===== config.mk =====
export PLATFORM = asap7
export DESIGN_NAME = hazard_scoreboard
export DESIGN_NICKNAME = d
export VERILOG_FILES = /design/src/rtl/hazard_pkg.sv /design/src/rtl/mdu_busy_tracker.sv /design/src/rtl/hazard_scoreboard.sv
export SDC_FILE = /design/constraint.sdc
export NUM_CORES = 1
export LEC_CHECK = 0
export ABC_AREA = 1
export BUFFER_PORTS_ARGS = -buffer_cell BUFx4_ASAP7_75t_R
export CORE_MARGIN = 1
export CORE_UTILIZATION = 62
export CORNER = WC
export CTS_CLUSTER_DIAMETER = 20
export DETAILED_ROUTE_END_ITERATION = 10
export PLACE_DENSITY_LB_ADDON = 0.15
export SYNTH_ARGS = -nofsm -noshare
export SYNTH_HDL_FRONTEND = slang
export SYNTH_SLANG_ARGS = --single-unit
export TNS_END_PERCENT = 50

===== constraint.sdc =====
# times in ps, capacitances in fF
create_clock -name clk -period 635 [get_ports clk]
set_input_delay 31.75 -clock clk [delete_from_list [all_inputs] [get_ports clk]]
set_output_delay 31.75 -clock clk [all_outputs]
set_load 3 [all_outputs]

===== src/rtl/hazard_pkg.sv =====
// Shared widths and latencies for the pipeline hazard scoreboard.
// The optional MDU tracking is enabled with the HAZARD_MDU_EN macro.
package hazard_pkg;
  localparam int T_W       = 2;
  localparam int NREG      = 32;
  localparam int REG_W     = $clog2(NREG);
  localparam int MUL_LAT   = 5;
  localparam int DIV_LAT   = 10;
  localparam int MDU_CNT_W = 4;
endpackage


===== src/rtl/mdu_busy_tracker.sv =====
// HI/LO busy countdown; only instantiated when HAZARD_MDU_EN is defined.
module mdu_busy_tracker
  import hazard_pkg::*;
(
  input  logic clk,
  input  logic reset,
  input  logic start,
  input  logic div,
  output logic busy
);
  logic [MDU_CNT_W-1:0] cnt;

  always_ff @(posedge clk) begin
    if (reset)             cnt <= '0;
    else if (start)        cnt <= div ? MDU_CNT_W'(DIV_LAT) : MDU_CNT_W'(MUL_LAT);
    else if (cnt != '0)    cnt <= cnt - 1'b1;
  end

  assign busy = (cnt != '0);
endmodule


===== src/rtl/hazard_scoreboard.sv =====
// Tnew/Tuse hazard scoreboard: per-register countdown to forwardability, D-stage stall.
// Define HAZARD_MDU_EN to add HI/LO busy tracking for mult/div.
module hazard_scoreboard
  import hazard_pkg::*;
(
  input  logic             clk,
  input  logic             reset,
  input  logic             D_valid,
  input  logic [REG_W-1:0] D_rs,
  input  logic [REG_W-1:0] D_rt,
  input  logic             D_use_rs,
  input  logic             D_use_rt,
  input  logic [T_W-1:0]   D_Tuse_rs,
  input  logic [T_W-1:0]   D_Tuse_rt,
  input  logic             D_we,
  input  logic [REG_W-1:0] D_wa,
  input  logic [T_W-1:0]   D_Tnew,
`ifdef HAZARD_MDU_EN
  input  logic             D_is_md,
  input  logic             D_md_start,
  input  logic             D_md_div,
  output logic             md_busy,
`endif
  output logic             stall,
  output logic [15:0]      stall_cycles
);
  logic [NREG-1:0][T_W-1:0] pend;
  logic issue, load, haz_rs, haz_rt, haz_md;

  assign haz_rs = D_use_rs & (D_rs != '0) & (pend[D_rs] > D_Tuse_rs);
  assign haz_rt = D_use_rt & (D_rt != '0) & (pend[D_rt] > D_Tuse_rt);

`ifdef HAZARD_MDU_EN
  mdu_busy_tracker u_mdu (
    .clk   (clk),
    .reset (reset),
    .start (issue & D_md_start),
    .div   (D_md_div),
    .busy  (md_busy)
  );
  assign haz_md = D_is_md & md_busy;
`else
  assign haz_md = 1'b0;
`endif

  assign stall = D_valid & (haz_rs | haz_rt | haz_md);
  assign issue = D_valid & ~stall;
  assign load  = issue & D_we & (D_wa != '0);

  // A fresh load overrides the decrement of the same entry; $0 never pends.
  always_ff @(posedge clk) begin
    if (reset) begin
      pend         <= '0;
      stall_cycles <= '0;
    end else begin
      for (int r = 0; r < NREG; r++) begin
        if (r == 0)                           pend[r] <= '0;
        else if (load && D_wa == REG_W'(r))   pend[r] <= D_Tnew;
        else if (pend[r] != '0)               pend[r] <= pend[r] - 1'b1;
      end
      if (stall && stall_cycles != 16'hFFFF)  stall_cycles <= stall_cycles + 1'b1;
    end
  end
endmodule


# Word level (Yosys, flattened, before mapping)
# Cells that the tools add are included.
dict set report word_totals {
  ff_bits 80
  word_cells 274
}
dict set report classes {
  n_addsub 32
  magnitude_cmp 4
  eq_ne 32
  muxes 66
  bitwise_logic 10
  reduce_logical 97
}
# operator count
set op_table {}
lappend op_table {{two-way mux 2 bit} 64}
lappend op_table {{nonzero test 2 bit} 62}
lappend op_table {{== test 5 bit, second input constant} 16}
lappend op_table {{subtractor 2 x 1 -> 2 bit, second input constant} 31}
lappend op_table {{== test 5 x 4 -> 1 bit, second input constant} 8}
lappend op_table {{logical AND 1 bit} 32}
lappend op_table {{binary-select mux 2 bit (select 5 bit)} 2}
lappend op_table {{== test 5 x 3 -> 1 bit, second input constant} 4}
lappend op_table {{adder 16 x 1 -> 16 bit, second input constant} 1}
lappend op_table {{inequality test 16 bit, second input constant} 1}
lappend op_table {{nonzero test 5 bit} 3}
lappend op_table {{less-than comparator 5 x 6 -> 1 bit, second input constant} 2}
lappend op_table {{== test 5 x 2 -> 1 bit, second input constant} 2}
lappend op_table {{bitwise AND 1 bit} 8}
lappend op_table {{== test 5 x 1 -> 1 bit, second input constant} 1}
lappend op_table {{> comparator 2 bit} 2}
lappend op_table {{inverter 1 bit} 1}
lappend op_table {{OR 1 bit} 1}

# Longest topological paths before layout
dict set report logic_depth {
  ltp_word 12
  ltp_mapped 17
  mapped_depth_nobuf 14
}

# Worst setup path before layout
# OpenSTA, ideal clock, no wires.
dict set report synth_timing {
  kind {register to register}
  start {reg stall_cycles[0]}
  end {reg stall_cycles[4]}
  arrival_time_ps 556.3
  t_required_ps 605.1
  slack_ps 48.7
  stages_incl_launch_ff 15
  path_buffers 1
  period_less_slack_ps 586.3
  path_cell_list {DFFHQNx1 NOR2x1 NAND2x1 NOR2x1 NAND2x1 NOR2x1 NAND2x1 NOR2x1 NAND2x1 OR4x1 NOR2x1 NAND2x1 BUFx2 NAND3x1 AOI21x1}
}
dict set report synth_via {
  elab_chain_cells 2
  elab_cells_between_ends 3
}
# item line_no
set synth_rtl {}
lappend synth_rtl {{start: declaration} hazard_scoreboard.sv:25} ;# output logic [15:0] stall_cycles
lappend synth_rtl {{start signal: assignment} hazard_scoreboard.sv:61} ;# if (stall && stall_cycles != 16'hFFFF) stall_cycles <= stall_cycles + 1'b1;
lappend synth_rtl {{parallel branches: the longest is 2 deep, another holds adder 16 x 1 -> 16 bit} --}
# Parallel ways; which one is timed is not known.
# A chain may end at the register's enable or synchronous reset.

# Final worst setup path
dict set report layout_timing {
  start {reg pend[33] (netlist bit)}
  end {out stall}
}
dict set report layout_via {
  elab_chain_cells 6
  elab_cells_between_ends 10
}
# item line_no
set layout_rtl {}
lappend layout_rtl {{start: declaration} hazard_scoreboard.sv:27} ;# logic [NREG-1:0][T_W-1:0] pend;
lappend layout_rtl {{start signal: indexed assignment} hazard_scoreboard.sv:58} ;# else if (load && D_wa == REG_W'(r)) pend[r] <= D_Tnew;
lappend layout_rtl {{binary-select mux 2 bit (select 5 bit), on equally long branches} {hazard_scoreboard.sv:30, hazard_scoreboard.sv:31}}
lappend layout_rtl {{two-way mux 2 bit, on equally long branches} {hazard_scoreboard.sv:30, hazard_scoreboard.sv:31}}
lappend layout_rtl {{> comparator 2 bit, on equally long branches} {hazard_scoreboard.sv:30, hazard_scoreboard.sv:31}}
lappend layout_rtl {{bitwise AND 1 bit, on equally long branches} {hazard_scoreboard.sv:30, hazard_scoreboard.sv:31}}
lappend layout_rtl {{OR 1 bit (*)} hazard_scoreboard.sv:46} ;# assign stall = D_valid & (haz_rs | haz_rt | haz_md);
lappend layout_rtl {{bitwise AND 1 bit (*)} hazard_scoreboard.sv:46}
lappend layout_rtl {{end: declaration} hazard_scoreboard.sv:24} ;# output logic stall,
# Mark *: on every way between the ends. The rest lies on a longest branch, timed or not. The select of a mux whose other input is x is not followed.

==> results.cfg <==
[die]
coreArea_sq_um = 158
io_pins = 44
die_area_sq_um = 218
die_h_um = 14.8
die_x_um = 14.8
start_util = 0.641
row_count = 46

[power_and_ir_drop]
power.total_uw = 226
ir_drop_mv = 0.838
powerDensity_nw_per_um2 = 2100
power.leakage_uw = 1.37

[route]
vias_per_cell = 7.31
dr_wl_m3_um = 986
dr.first_iter.drc_count = 66
wl_m4_um = 244
routed_wl_um = 2070
drtAntennaViolNets = 0
post-route-drc-count = 0
num_vias = 7255
first_pass_iters = 6
wl_m2_um = 797
wl_per_cell_um = 2.08

[yosys]
ys_warn_count = 1
syn_inst = 855
avgSynthCellArea_sq_um = 0.118
synth_nets = 882
synth_area_sq_um = 101
synth-seq-cells = 78
synth_cell_types = 30
ys_seq_area_frac = 0.225

[worst_setup_path]
worst_ep_required_time_ps = 603
critPathKind = reg2out
end_kind = primary output
cp.arrival_ps = 580
critPathMaxFanout = 32
startpoint_type = register

[global_routing]
grt_pass1_wl_um = 3260
grt_pass1_vias = 6799
grt_use_total = 0.120
grt_max_degree = 33
gr-total-overflow = 0

[sta]
fin_skew_ps = 6.27
max_freq_mhz = 1630
relSlewSlack = 0.340
setup_viol = 0
finalCriticalPeriod_ps = 612
finalHoldViolations = 0
fin_setup_tns_ps = 0
drv_slew = 0
finalCritPeriodShare = 0.964
tightest_slew_ps = 211

[cts]
cts_root_buffer = BUFx4
clkLatencyLatePin_ps = 95
cts_made_buffers = 9
cts_tree = done
clockBufferDepth = 2
clkSinkCount = 78
htree_levels = 3
cts.clk_slew.worst_paths_ps = 38

[cells_and_area]
area_delta_synth_final_pct = 6.90
drive_gt1_frac = 0.211
finalNonFillerCells = 993
layout.nets = 923
diodes = 0
final_common_cell = NOR2x1
final_cell_mix = NOR2x1 (186), NAND2x1 (116), DFFHQNx1 (78)

[placed_design]
place_hpwl_um = 1620
place.gp.congestion = 0.578
dp_cells = 960
portBuffers = 43

[status]
status = completed

[job]
maxCapViolations = 0

[min_path]
hold_path.class = in2reg
metrics by stage:
| step | util | hold WS [ps] | cell area (sq um) | setup slack, ps |
|---|---|---|---|---|
| global route | 0.685 | 2.63 | 108 | -0.362 |
| detailed placement | 0.666 | 91.6 | 105 | -9.45 |
| global placement | 0.666 | 89.8 | 105 | 3.32 |
| floorplan | - | 44.4 | 101 | 48.7 |
| CTS | 0.676 | 5.03 | 107 | 0.427 |
| finish | 0.685 | 8.72 | 108 | 23.0 |
Yosys cell counts (all sizes together):
master	number	share of area
NOR2	212	0.20
NAND2	138	0.13
INV	89	0.040
DFFHQN	78	0.23
OAI21	68	0.079
AOI21	61	0.070
BUF	50	0.049
OAI22	42	0.061
AO21	25	0.022
NOR3	17	0.027
NAND3	16	0.027
AOI22	15	0.022
XOR2	14	0.022
AND2	12	0.010
AND3	9	0.0078
OA21	4	0.0040
OR2	2	0.0017
OA211	1	0.0012
OR3	1	0.00087
OR4	1	0.0010
power breakdown:
part | internal, uW | total [uW] | switching (uW)
Sequential | 114 | 115 | 0.575
Clock | 27.3 | 68.5 | 41.2
Combinational | 10.9 | 42.6 | 30.5
routing by layer:
layer / up-vias / GRT usage / share of wire
M1: 2829 / - / -
M6: 0 / 0 / 0
M3: 452 / 0.232 / 0.48
M7: - / 0 / 0
M5: 0 / 0.0219 / 0.020
M4: 40 / 0.0376 / 0.12
M2: 3934 / 0.289 / 0.39
cells by family after synthesis:
family          count (synthesis)  synth area share
xor+xnor                       14            0.0222
buf+inv                       139            0.0888
flops                          78             0.225
compound gates                216             0.258
simple gates                  408             0.405
what timing repair did:
| item | CTS | global route |
|---|---|---|
| resized for setup | 0 | 8 |
| cloned | 0 | 0 |
| hold endpoints to repair | 15 | 0 |
| hold buffers | 1 | 0 |
| endpoints found under the setup margin | 1 | 15 |
| pin swaps | 0 | 3 |
| setup buffers | 1 | 15 |
final timing paths:
check	from	to	slack (ps)	cells past startpoint
setup reg to reg	stall_cycles[1]	stall_cycles[6]	25	14
hold reg to reg	stall_cycles[2]	stall_cycles[2]	97	2
setup / recovery	pend[33]	stall	23	11
hold / removal	reset	stall_cycles[5]	9	3
critical path, cell delays in order, from the launching register on:
cell and delay (ps):
DFFHQNx1 116, NOR2x1 39, OAI21x1 26, AOI21x1 21, NOR3x1 26, NAND2x1 18
NAND2x1 30, AOI21x1 25, NAND2x2 33, AOI21x1 22, BUFx8 56, BUFx4 61
cell type report:
type / count / area, sq um
fill: 868 / 49.7
sequential: 78 / 22.7
tap: 92 / 2.68
timing repair buffer: 80 / 7.45
inverter: 89 / 4.14
clock buffer: 11 / 1.15
multi-input combinational: 638 / 69.4
clock inverter: 5 / 0.394
registers in the layout, indices dropped and copies added (netlist names):
name          flops
pend             62
stall_cycles     16
No activity file was read; power rests on OpenSTA's default activity.
